`config.mk`:
```
export PLATFORM = asap7
export DESIGN_NAME = never_map_unit
export DESIGN_NICKNAME = d
export VERILOG_FILES = /design/src/rtl/never_map_unit.sv
export SDC_FILE = /design/constraint.sdc
export NUM_CORES = 1
export LEC_CHECK = 0
export BUFFER_PORTS_ARGS = -buffer_cell BUFx2_ASAP7_75t_R
export CORE_MARGIN = 1
export CORE_UTILIZATION = 30
export CORNER = TC
export DETAILED_ROUTE_END_ITERATION = 12
export PLACE_DENSITY = 0.44
export SYNTH_ARGS = -nofsm -noshare
export SYNTH_HDL_FRONTEND = slang
export SYNTH_SLANG_ARGS = --single-unit
```
`constraint.sdc`:
```
# times in ps, capacitances in fF
create_clock -name clk -period 993 [get_ports clk]
set_input_delay 49.65 -clock clk [delete_from_list [all_inputs] [get_ports clk]]
set_output_delay 49.65 -clock clk [all_outputs]
set_load 5 [all_outputs]
```
`src/rtl/never_map_unit.sv`:
```
// never_map_unit: nibble-remap functional unit with parametrised LUTs, an iterative
// multi-cycle map engine, compare/select on a selection mask, and valid/ready handshakes.
`default_nettype none

module never_map_unit #(
  parameter int DATA_W    = 32,
  parameter int NUM_LUTS  = 4,
  parameter int MAP_LANES = 2,
  localparam int NIB      = DATA_W / 4,
  localparam int ITER     = NIB / MAP_LANES,
  localparam int SEL_W    = (NUM_LUTS > 1) ? $clog2(NUM_LUTS) : 1
) (
  input  logic              clk,
  input  logic              reset,
  input  logic              in_valid,
  output logic              in_ready,
  input  logic [1:0]        in_op,
  input  logic [SEL_W-1:0]  in_lut_sel,
  input  logic [DATA_W-1:0] in_a,
  input  logic [DATA_W-1:0] in_b,
  output logic              out_valid,
  input  logic              out_ready,
  output logic [DATA_W-1:0] out_res,
  output logic [1:0]        out_op,
  output logic [NIB-1:0]    sel_state
);

  localparam int CNT_W = (ITER > 1) ? $clog2(ITER) : 1;
  localparam logic [SEL_W:0]   LUT_LIMIT = NUM_LUTS[SEL_W:0];
  localparam logic [CNT_W-1:0] LAST_ITER = CNT_W'(ITER - 1);

  localparam logic [1:0] OP_MAP  = 2'b00;
  localparam logic [1:0] OP_LOAD = 2'b01;
  localparam logic [1:0] OP_CMP  = 2'b10;
  localparam logic [1:0] OP_SEL  = 2'b11;

  typedef enum logic [1:0] {IDLE = 2'd0, MAP = 2'd1, RESULT = 2'd2} state_t;

  state_t            state, state_nx;
  logic [3:0]        lut [NUM_LUTS][16];
  logic [SEL_W-1:0]  map_idx;
  logic              map_idx_ok;
  logic [DATA_W-1:0] map_a;
  logic [CNT_W-1:0]  iter;

  logic              accept;
  logic              sel_ok;
  logic [63:0]       load_word;
  logic [NIB-1:0]    cmp_mask;
  logic [DATA_W-1:0] sel_res;
  logic [3:0]        lane_val [MAP_LANES];

  assign in_ready  = (state == IDLE);
  assign out_valid = (state == RESULT);
  assign accept    = in_valid & in_ready;
  assign sel_ok    = ({1'b0, in_lut_sel} < LUT_LIMIT);
  assign load_word = {in_a[31:0], in_b[31:0]};

  always_comb begin
    cmp_mask = '0;
    sel_res  = '0;
    for (int k = 0; k < NIB; k++) begin
      cmp_mask[k]       = (in_a[4*k +: 4] == in_b[3:0]);
      sel_res[4*k +: 4] = sel_state[k] ? in_a[4*k +: 4] : in_b[4*k +: 4];
    end
  end

  // Lanes of the current iteration; an out-of-range table index maps to zero.
  always_comb begin
    for (int l = 0; l < MAP_LANES; l++) begin
      lane_val[l] = 4'h0;
      if (map_idx_ok)
        lane_val[l] = lut[map_idx][map_a[4*(int'(iter)*MAP_LANES + l) +: 4]];
    end
  end

  always_comb begin
    state_nx = state;
    case (state)
      IDLE: begin
        if (accept) begin
          case (in_op)
            OP_MAP:          state_nx = MAP;
            OP_CMP, OP_SEL:  state_nx = RESULT;
            default:         state_nx = IDLE;
          endcase
        end
      end
      MAP:     if (iter == LAST_ITER) state_nx = RESULT;
      RESULT:  if (out_ready) state_nx = IDLE;
      default: state_nx = IDLE;
    endcase
  end

  always_ff @(posedge clk) begin
    if (reset) begin
      state      <= IDLE;
      out_res    <= '0;
      out_op     <= '0;
      sel_state  <= '0;
      map_idx    <= '0;
      map_idx_ok <= 1'b0;
      map_a      <= '0;
      iter       <= '0;
      for (int n = 0; n < NUM_LUTS; n++)
        for (int i = 0; i < 16; i++)
          lut[n][i] <= 4'h0;
    end else begin
      state <= state_nx;
      if (accept) begin
        case (in_op)
          OP_LOAD: begin
            if (sel_ok)
              for (int i = 0; i < 16; i++)
                lut[in_lut_sel][i] <= load_word[63-4*i -: 4];
          end
          OP_MAP: begin
            map_idx    <= in_lut_sel;
            map_idx_ok <= sel_ok;
            map_a      <= in_a;
            iter       <= '0;
            out_res    <= '0;
            out_op     <= OP_MAP;
          end
          OP_CMP: begin
            sel_state <= cmp_mask;
            out_res   <= {{(DATA_W-NIB){1'b0}}, cmp_mask};
            out_op    <= OP_CMP;
          end
          default: begin
            out_res <= sel_res;
            out_op  <= OP_SEL;
          end
        endcase
      end
      if (state == MAP) begin
        iter <= iter + 1'b1;
        for (int l = 0; l < MAP_LANES; l++)
          out_res[4*(int'(iter)*MAP_LANES + l) +: 4] <= lane_val[l];
      end
    end
  end

endmodule

`default_nettype wire

```
After elaboration in Yosys (flattened, before gate mapping)
Memories as Yosys holds them, arrays and structs flattened. A register that Yosys moved wholly into a read port is not among the register bits. Cells that the tools add are included.

$add $sub $neg: 4. $lt $le $gt $ge: 2. Equality and inequality tests: 17. Shift operators: 6. Mux-type cells: 42. Bitwise operators: 4. Reduce and logical (&&, ||, !) cells: 11.

Operators with widths (count): $mux 32 (3); $pmux 32 s3 (1); $shift 4x33->32 const A (2); $shiftx 4x33->32 (2); $bwmux 32 (2); $mux 64 (1); $reduce_or 64->1 (1); $mux 4 (14); $neg 5->33 (1); $neg 6->33 (1); $bmux 4 s4 (2); $eq 4x4->1 (8); $shiftx 32x32->4 (1); $shiftx 32x6->4 (1); $mux 2 (9); $pmux 2 s3 (2); $ge 5x5->1 const B (2); $not 4->5 (2); $eq 2x2->1 const B (4); $reduce_and 2->1 (4); $mux 1 (7); $add 3x1->4 const B (1); $eq 2x1->1 const B (2); $logic_not 2->1 (2); 9 further kinds (11).

Register bits after elaboration: 81. Bits in writable memories: 256. Output and inout bits: 44. Word-level logic and storage cells: 95. Memories: 1.

Memories: lut (depth 4, width 64, rd ports 1, clocked after Yosys merged registers in 1, wr ports 4, RTL line 40) `logic [3:0] lut [NUM_LUTS][16];`.

Longest topological paths before layout
Gate-level depths: netlist of the first run.

Depth in word-level cells: 10. Depth in mapped cells: 10.

Least setup slack after synthesis of the first run
No wires, ideal clock.

Kind: register -> register. From: reg iter[1]. To: reg out_res[2]. Data arrival time: 339.9 ps. Required time: 986.2 ps. Slack: 646.3 ps. Stages on the path, launching flop included: 10. Buffers on the path: 2. Period minus slack after synthesis: 346.7 ps. Path through: DFFHQNx1 INVx1 BUFx3 AOI211x1 BUFx3 OR4x1 OA211x2 OR3x1 AO33x2 OA211x2.

Cells in the longest elaborated chain, start to end: 10. Elaborated cells between the ends (all ways): 22. Those cells by class: add/sub: 3; shift: 6; mux: 11; bitwise: 2.

Ends and longest elaborated chain: start: declaration (RTL line 44) `logic [CNT_W-1:0] iter;`; start signal: assignment (RTL line 137) `iter <= iter + 1'b1;`; $add 3x1->4 / $shiftx 32x6->4 (equally long branches) (RTL line 73, 139); $shiftx 32x32->4 / $not 4->5 (equally long branches) (RTL line 73) `lane_val[l] = lut[map_idx][map_a[4*(int'(iter)*MAP_LANES + l) +: 4]];`; $not 4->5 (not written as such) / $bmux 4 s4 (equally long branches) (RTL line 73); $bmux 4 s4 / $mux 4 (equally long branches) (RTL line 73); $mux 4 (not written as such) (RTL line 73); $mux 4, on equally long branches (RTL line 73, 72); $mux 4 / $shiftx 4x33->32 (equally long branches) (RTL line 72, 139); $shiftx 4x33->32 / $bwmux 32 (equally long branches) (RTL line 139) `out_res[4*(int'(iter)*MAP_LANES + l) +: 4] <= lane_val[l];`; $bwmux 32 * (RTL line 139); $mux 32 * (RTL line 136) `if (state == MAP) begin`; end signal: assignment (RTL line 127) `out_res <= {{(DATA_W-NIB){1'b0}}, cmp_mask};`; end signal: assignment (RTL line 131) `out_res <= sel_res;`; end signal: indexed assignment (RTL line 139); end: declaration (RTL line 23) `output logic [DATA_W-1:0] out_res,`.

Mark *: on every way between the ends. The rest lies on a longest branch, timed or not. The select of a mux whose other input is x is not followed. A chain may end at the register's enable or synchronous reset.

==> results.md, run 1 <==
- Overflow after GRT: 0
- Area Overhead vs Synth: 7.613%
- Pwr Total: between 0.9 and 1 mW
- Synthesized area: 268.5 sq um
- ANT cells: 0
- Routed wire length: about 8000 um
- M3 wire len: slightly below 4000 um
- Post-DR vias/cell: roughly 8
- Largest family of logic cells by synthesized area: compound AO/OA/AOI/OAI gates
- Initial DRC count: ~450
- Sw Share: 0.2622
- P_int: between 0.6 and 0.7 mW
- Gate power share: 0.165
- Clk pwr share: 0.378
- M4 routed WL: about 560 um
- Slew @ Worst Pin: approximately 330 ps
- Flop pwr share: 0.457
- Area share of the largest cell type after synthesis: 0.3682
- CP bufs+invs: 1
- FF+latch count, synth: between 300 and 400
- Mapped Cells: about 2.2k
- Xor/xnor share of the synthesized area: 0.01911
- Crit path DAT: 677 ps
- Final setup vio count: 0
- Worst-path clk slew: around 18 ps
- Placer Congestion: just under 0.6
- Crit. End Element: register
- Filler Cell Count: 4,209
- Max Clk Rate: 1692 MHz
- Setup bufs post-CTS: 0
- Cell leakage power: around 300 nW
- Min-delay worst type: in2reg
- Most used cell, CP: OA211x2
- Clock Tree Buf Depth: 3
- Final ANT Viol Nets: 0
- DR WL/cell: about 3.2 um
- Sw Pwr: about 0.25 mW
- Share of cells above drive strength 1: 0.3754
- Count of buffers from port buffering: approximately 120
- Syn_nets: between 2k and 2.5k
- Drt first pass iters: 4
- Hold EP: lut[2][8]$_SDFFCE_PN0P_
- WHS Path Cells: 3
- DP HPWL: 5713 um
- Resized cells post-CTS: 0
- WS Path Type: reg2reg
- Setup TNS: 0 ps
- Core ar.: just under 900 sq um
- Count of final hold-check violations: 0
- Simple-Gate Fraction of Synth Area: 0.1631
- Avg Cell Area, Syn: 0.1229 sq um
- RSZ-0062 raised after global routing: false
- Yosys Warn Count: 1
- Synth unique cells: 33
- Max VDD drop: 0.001157 V
- Adder-Cell Fraction of Synth Area: 0
- HP Start: in_b[8]
- CTS H-Tree Depth: 1
- Crit-path max FO: 99
- CP max stage delay: ~130 ps
- WP data required: 1079 ps
- Vias: a little over 20k
- Crit start category: register
- Sequential fraction of the synthesis area: 0.3682
- Largest net degree at the start of global routing: around 130
- CTS tree: done
- Row Count: 110
- Die X: between 30 and 40 um
- Status: finished, violations left
- Fin crit share: 0.5954
- RR Endpoint: out_res[3]$_SDFF_PP0_
- Clk sinks: 339
- Reg2Reg Depth: 7
- Clock skew: between 10 and 15 ps
- Top cells by area, synth: DFFHQNx1, OA21x2, OA211x2
- Reg2Reg Setup Slack: about 400 ps
- Die Area: 1019 sq um
- Worst-Skew Late Latency: approximately 100 ps
- Slowest-stage cell, CP: DFFHQNx3
- Critical Path, Cell by Cell: BUFx6f > OA211x2 > OR4x1 > OA21x2 > OA222x2 > AO32x1 > OA211x2
- Max-cap viol count: 0
- Cts bufs inserted: 22
- Pwr Density: about 3300 nW/um^2
- CP delay by family, top: compound AO/OA/AOI/OAI gates
- Compound-Gate Fraction of Synth Area: 0.3540
- I/O Pins: ~120
- Global-route wire length before repair: approximately 12,000 um
- Gr usage total: 0.09413
- Final Slew Violations: 28
- Vias in the first global route: between 15k and 20k
- Cts hold-fix bufs: 69
- Post-synth top area cell: DFFHQNx1
- Min Tclk post-route: 591.2 ps
- CTS root buf: BUFx8
- Initial Util: 0.3027
- Nets: about 2.3k
- Failing checks: max-slew violations
- Die Ht: between 30 and 40 um
- DRC viols: 0
- Max_slew headroom: -0.03947
- M2 WL: 3629 um
[synthesized netlist by cell type]
library cell	number
OR3x1	95
AO33x2	2
AND2x2	39
AO211x2	3
NAND2x1	191
BUFx6f	4
INVx4	1
AO32x1	6
BUFx4f	1
AOI211x1	2
NOR2x1	73
XNOR2x2	32
OA22x2	5
OR4x1	57
NOR3x1	1
AO221x1	1
NAND3x1	1
INVx1	258
OA221x2	4
BUFx3	14
OA211x2	208
DFFHQNx1	339
AND4x1	9
OAI21x1	193
AOI21x1	2
BUFx2	166
AND3x1	3
OA31x2	2
AO21x1	178
OR2x2	19
BUFx12f	1
OA222x2	3
OA21x2	271
[flip-flops by register name, indices dropped and copies added, names as in the netlist, named ones only]
name	flops
iter	2
lut	256
map_a	32
map_idx	2
map_idx_ok	1
out_op	2
out_res	32
sel_state	8
state	2
[cells in the final DEF, fill, tap and decap left out, types with 4 or more instances in the layout]
| cell type | n |
|---|---|
| DFFHQNx1 | 337 |
| OA21x2 | 271 |
| INVx1 | 257 |
| OA211x2 | 208 |
| OAI21x1 | 193 |
| BUFx2 | 192 |
| NAND2x1 | 191 |
| AO21x1 | 178 |
| OR3x1 | 95 |
| NOR2x1 | 73 |
| OR4x1 | 57 |
| AND2x2 | 39 |
| XNOR2x2 | 32 |
| BUFx16f | 20 |
| OR2x2 | 19 |
| BUFx3 | 17 |
| AND4x1 | 9 |
| AO32x1 | 6 |
| OA22x2 | 5 |
| BUFx4f | 5 |
| BUFx6f | 5 |
| OA221x2 | 4 |
| BUFx8 | 4 |
| BUFx24 | 4 |
| BUFx10 | 4 |
[tightest hold or removal path, delay by kind of cell]
kind            cells  cell delay (ps)
buf+inv             2               40
compound gates      1               25
[cell families (layout without fill, tap and decap cells)]
group | after synthesis | in the layout
buffers and inverters | 445 | 512
flip-flops | 339 | 339
XOR/XNOR | 32 | 32
AO/OA/AOI/OAI | 880 | 880
AND/OR/NAND/NOR | 488 | 488
[cell type report]
class	count	area (sq um)	share of cell area
multi-input cells	1400	144.0	0.4983
inverters	259	11.39	0.03941
clock buffers	38	9.608	0.03325
clock inverters	2	0.1458	0.0005046
repair buffers	213	16.87	0.05838
flip-flops and latches	339	98.90	0.3423
well taps	276	8.048	0.02785
[per-layer routing]
layer	GRT usage	part of all wire	vias to the layer above
M7	0	0	-
M6	0	0	0
M5	0.01177	0.016	0
M4	0.01658	0.069	88
M3	0.1881	0.47	905
M2	0.2403	0.44	11770
M1	-	-	7592
[through the flow]
| step | hold WS, ps | instances | setup slack [ps] | instance area, sq um | util |
|---|---|---|---|---|---|
| 3_5_place_dp | 66.96 | 2413 | 440.8 | 273.4 | 0.3083 |
| 3_3_place_gp | 66.91 | 2413 | 446.9 | 273.4 | 0.3083 |
| 6_report | 5.494 | 2527 | 401.8 | 288.9 | 0.3258 |
| 5_1_grt | 0.1928 | 2527 | 411.7 | 288.9 | 0.3258 |
| 2_1_floorplan | 57.85 | 2184 | 646.3 | 268.5 | - |
| 4_1_cts | 0.1729 | 2522 | 437.4 | 288.2 | 0.3250 |
[power by group through the flow]
stage	registers (mW)	clock network [mW]	logic [mW]
floorplan	0.441	0	0.120
global placement	0.444	0	0.149
detailed placement	0.444	0	0.149
CTS	0.431	0.360	0.154
global route	0.430	0.373	0.162
finish	0.430	0.356	0.155
[worst max path at each step]
| stage | cells after the start | to | slack (ps) |
|---|---|---|---|
| after floorplan | 9 | out_res[2]$_SDFF_PP0_ | 646 |
| after global placement | 8 | out_res[5]$_SDFF_PP0_ | 447 |
| after detailed placement | 8 | out_res[5]$_SDFF_PP0_ | 441 |
| after CTS | 8 | out_res[5]$_SDFF_PP0_ | 437 |
| after global routing | 8 | out_res[4]$_SDFF_PP0_ | 412 |
| final | 7 | out_res[3]$_SDFF_PP0_ | 402 |
No activity file was read; power rests on OpenSTA's default activity.
==> run 2, diff against run 1 <==
--- a/config.mk
+++ b/config.mk
@@ -5,12 +5,13 @@
 export SDC_FILE = /design/constraint.sdc
 export NUM_CORES = 1
 export LEC_CHECK = 0
+export ABC_AREA = 1
 export BUFFER_PORTS_ARGS = -buffer_cell BUFx2_ASAP7_75t_R
 export CORE_MARGIN = 1
 export CORE_UTILIZATION = 30
 export CORNER = TC
 export DETAILED_ROUTE_END_ITERATION = 12
-export PLACE_DENSITY = 0.44
+export PLACE_DENSITY = 0.46
 export SYNTH_ARGS = -nofsm -noshare
 export SYNTH_HDL_FRONTEND = slang
 export SYNTH_SLANG_ARGS = --single-unit
==> constraint.sdc (replaced) <==
# times in ps, capacitances in fF
create_clock -name clk -period 475 [get_ports clk]
set_input_delay 23.75 -clock clk [delete_from_list [all_inputs] [get_ports clk]]
set_output_delay 23.75 -clock clk [all_outputs]
set_load 5 [all_outputs]
==> results.md, run 2 <==
- Syn_nets: 2,215 (was 2,256)
- Filler Cell Count: 4,164 (was 4,209)
- Worst-Skew Late Latency: 98 ps (was 97 ps)
- Count of buffers from port buffering: 115 (unchanged)
- Routed wire length: 8281 um (was 8173 um)
- Reg2Reg Depth: 6 (was 7)
- Max Clk Rate: 2412 MHz (was 1692 MHz)
- GR Layer Usage M4: 0.01694 (was 0.01658)
- Initial DRC count: 542 (was 449)
- Post-synth top area cell: DFFHQNx1 (unchanged)
- Fin crit share: 0.8728 (was 0.5954)
- Area share of the largest cell type after synthesis: 0.3752 (was 0.3682)
- Crit. End Element: register (unchanged)
- Post-DP Area: 269.7 sq um (was 273.4 sq um)
- Crit. Startpoint: state[1]$_SDFFE_PP0P_
- Final hold slack: 0.6624 ps (was 5.494 ps)
- CTS root buf: BUFx8 (unchanged)
- Cell area after layout: 291.4 sq um (was 288.9 sq um)
- Min Tclk post-route: 414.6 ps (was 591.2 ps)
- GRT busiest layer: M2 (unchanged)
- ANT cells: 0 (unchanged)
- Status: finished, final reports clean (was finished, violations left)
- Max_slew headroom: 0.02234 (was -0.03947)
- Post-synth top cells: INVx1, DFFHQNx1, NOR2x1 (was DFFHQNx1, OA21x2, INVx1)
- R2r startpoint: state[1]$_SDFFE_PP0P_
- Top cells by area, synth: DFFHQNx1, AO32x1, NOR2x1 (was DFFHQNx1, OA21x2, OA211x2)
- Drt first pass iters: 4 (unchanged)
- Clock Tree Buf Depth: 3 (unchanged)
- I/O Pins: 116 (unchanged)
- Most used flip-flop cell after synthesis: DFFHQNx1 (unchanged)
- Finished Layout Cells: 2,609 (was 2,527)
- Post-DR vias/cell: 7.912 (was 8.057)
- DP HPWL: 5444 um (was 5713 um)
- Hold EP: lut[1][42]$_SDFFCE_PN0P_ (was lut[2][8]$_SDFFCE_PN0P_)
- Count of final hold-check violations: 0 (unchanged)
- Synthesized area: 263.5 sq um (was 268.5 sq um)
- Core ar.: 870.9 sq um (was 886.9 sq um)
- Ys async rst share: 0 (unchanged)
- CTS tree: done (unchanged)
- DRC viols: 0 (unchanged)
- Cts bufs inserted: 21 (was 22)
- Final setup vio count: 0 (unchanged)
- Slowest-stage cell, CP: DFFHQNx1 (was DFFHQNx3)
- GRT M3 Usage: 0.2010 (was 0.1881)
- DR WL/cell: 3.174 um (was 3.234 um)
- Final Slew Violations: 0 (was 28)
- Max VDD drop: 0.002450 V (was 0.001157 V)
- WP depth: 6 (was 7)
- WP data required: 551 ps (was 1079 ps)
- Nets: 2,395 (was 2,307)
- Area Overhead vs Synth: 10.58% (was 7.613%)
- Overflow after GRT: 0 (unchanged)
- Worst-path clk slew: 20 ps (was 18 ps)
- Slew @ Worst Pin: 312.8 ps (was 332.6 ps)
- CP delay by family, top: simple AND/OR/NAND/NOR gates (was compound AO/OA/AOI/OAI gates)
- Crit start category: register (unchanged)
- Vias: 20.64k (was 20.36k)
- GRT M2 Usage: 0.2345 (was 0.2403)
- Reg2Reg Setup Slack: 60 ps (was 402 ps)
- Top flop regs: lut (256), map_a (32), out_res (32) (unchanged)
- Pwr Total: 1.879 mW (was 0.9413 mW)
- Row Count: 109 (was 110)
- CTS H-Tree Depth: 1 (unchanged)
- Die Area: 1001 sq um (was 1019 sq um)
- HP Start: in_a[10] (was in_b[8])
- Yosys Warn Count: 1 (unchanged)
- Clk sinks: 339 (unchanged)
- FF+latch count, synth: 339 (unchanged)
- Final ANT Viol Nets: 0 (unchanged)
- Placed instance count: 2,392 (was 2,413)
- Die X: 31.64 um (was 31.92 um)
- Number of flip-flops in the largest register: 256 (unchanged)
- CP bufs+invs: 2 (was 1)
- Global-route wire length before repair: 11,730 um (was 11,530 um)
- Gr usage total: 0.09670 (was 0.09413)
- Initial Util: 0.3026 (was 0.3027)
- Synth unique cells: 32 (was 33)
- Avg Cell Area, Syn: 0.1230 sq um (was 0.1229 sq um)
- Most used cell, CP: AND3x1 (was OA211x2)
- WHS Path Cells: 4 (was 3)
- Mapped Cells: 2,143 (was 2,184)
- Crit path DAT: 491 ps (was 677 ps)
- Cell leakage power: 267.8 nW (was 296.0 nW)
- Most common cell in the synthesized netlist: INVx1 (was DFFHQNx1)
- Clock skew: 13.20 ps (was 11.83 ps)
- Commonest non-fill, non-tap cell in the layout: INVx1 (was DFFHQNx1)
- CP max stage delay: 72 ps (was 128 ps)
- RR Endpoint: lut[0][24]$_SDFFCE_PN0P_ (was out_res[3]$_SDFF_PP0_)
- Setup TNS: 0 ps (unchanged)
- Die Ht: 31.64 um (was 31.92 um)
- Max-cap viol count: 0 (unchanged)
- Min-delay worst type: in2reg (unchanged)
- Crit-path max FO: 104 (was 99)
- Most frequent cells in the layout: INVx1, DFFHQNx1, NOR2x1 (was DFFHQNx1, OA21x2, INVx1)
- Vias in the first global route: 18.05k (was 17.39k)
- Reg with most FFs: lut (unchanged)
- Share of cells above drive strength 1: 0.2337 (was 0.3754)
- Sequential fraction of the synthesis area: 0.3752 (was 0.3682)
- RSZ-0062 raised after global routing: false (unchanged)
- Critical Path, Cell by Cell: AND2x2 > AND3x1 > AND3x1 > BUFx6f > AO32x1 > BUFx2 (was BUFx6f > OA211x2 > OR4x1 > OA21x2 > OA222x2 > AO32x1 > OA211x2)
- WS Path Type: reg2reg (unchanged)
- Pwr Density: 6448 nW/um^2 (was 3258 nW/um^2)
- Placer Congestion: 0.5825 (was 0.5965)
- Largest net degree at the start of global routing: 105 (was 132)
## run 2: cell types whose count changed after synthesis, moves of 23 or more
cell / before / now
OAI21x1: 193 / 222
AOI21x1: 2 / 71
OA21x2: 271 / 19
OA211x2: 208 / 40
OR4x1: 57 / 4
NOR2x1: 73 / 317
INVx1: 258 / 358
AO32x1: 6 / 257
OAI22x1: 0 / 26
AO21x1: 178 / 112
AND2x2: 39 / 62
OR3x1: 95 / 0
NAND2x1: 191 / 53
## run 2: per-layer routing
| layer | wire length (um) | vias to the layer above |
|---|---|---|
| M7 | 0 | - |
| M6 | 0 | 0 |
| M5 | 165 | 0 |
| M4 | 626 | 130 |
| M3 | 4071 | 1099 |
| M2 | 3418 | 11740 |
| M1 | - | 7674 |
## run 2: cell type report
class,instances,area [sq um],share of cell area
Clock buffer,34,8.077,0.02772
Sequential cell,339,98.91,0.3395
Multi-Input combinational cell,1260,133.5,0.4582
Tap cell,273,7.961,0.02732
Clock inverter,2,0.3937,0.001351
Timing Repair Buffer,335,26.11,0.08962
Inverter,366,16.42,0.05635
## run 2: worst min-delay path, cell delays in order
cell and delay (ps):
BUFx2 15, BUFx2 23, BUFx2 26, AO32x1 25
## run 2: cell families after synthesis
logic type / Yosys count / share of synthesized area
AOI/OAI and AO/OA: 768 / 0.3318
xor gates and xnor gates: 32 / 0.01948
buffers and inverters: 544 / 0.1182
DFF: 339 / 0.3752
and+or+nand+nor: 460 / 0.1554
## run 2: repair_timing
| action | 4_1_cts | 5_1_grt |
|---|---|---|
| endpoints found under the setup margin | 0 | 0 |
| resized for setup | 0 | 0 |
| setup buffers | 0 | 0 |
| hold buffers | 181 | 0 |
| endpoints found under the hold margin | 301 | 0 |
## run 2: metrics by stage
step / worst slack, ps / util
after floorplan: 165.4 / -
after global placement: 78.17 / 0.3097
after detailed placement: 76.96 / 0.3097
after CTS: 72.15 / 0.3346
after global routing: 54.64 / 0.3346
final: 60.42 / 0.3346
## run 2: how the worst max path moves through the flow
stage / endpoint / slack [ps]
finish: lut[0][24]$_SDFFCE_PN0P_ / 60
detailed placement: out_res[0]$_SDFF_PP0_ / 77
CTS: out_res[8]$_SDFF_PP0_ / 72
global placement: out_res[0]$_SDFF_PP0_ / 78
global route: out_res[8]$_SDFF_PP0_ / 55
floorplan: out_res[14]$_SDFF_PP0_ / 165
## run 2: report_power, final
group          switching, mW  internal [mW]  total [mW]
clock                  0.310          0.349       0.659
sequential            0.0101          0.873       0.884
combinational          0.213          0.122       0.336
total                  0.533           1.35        1.88
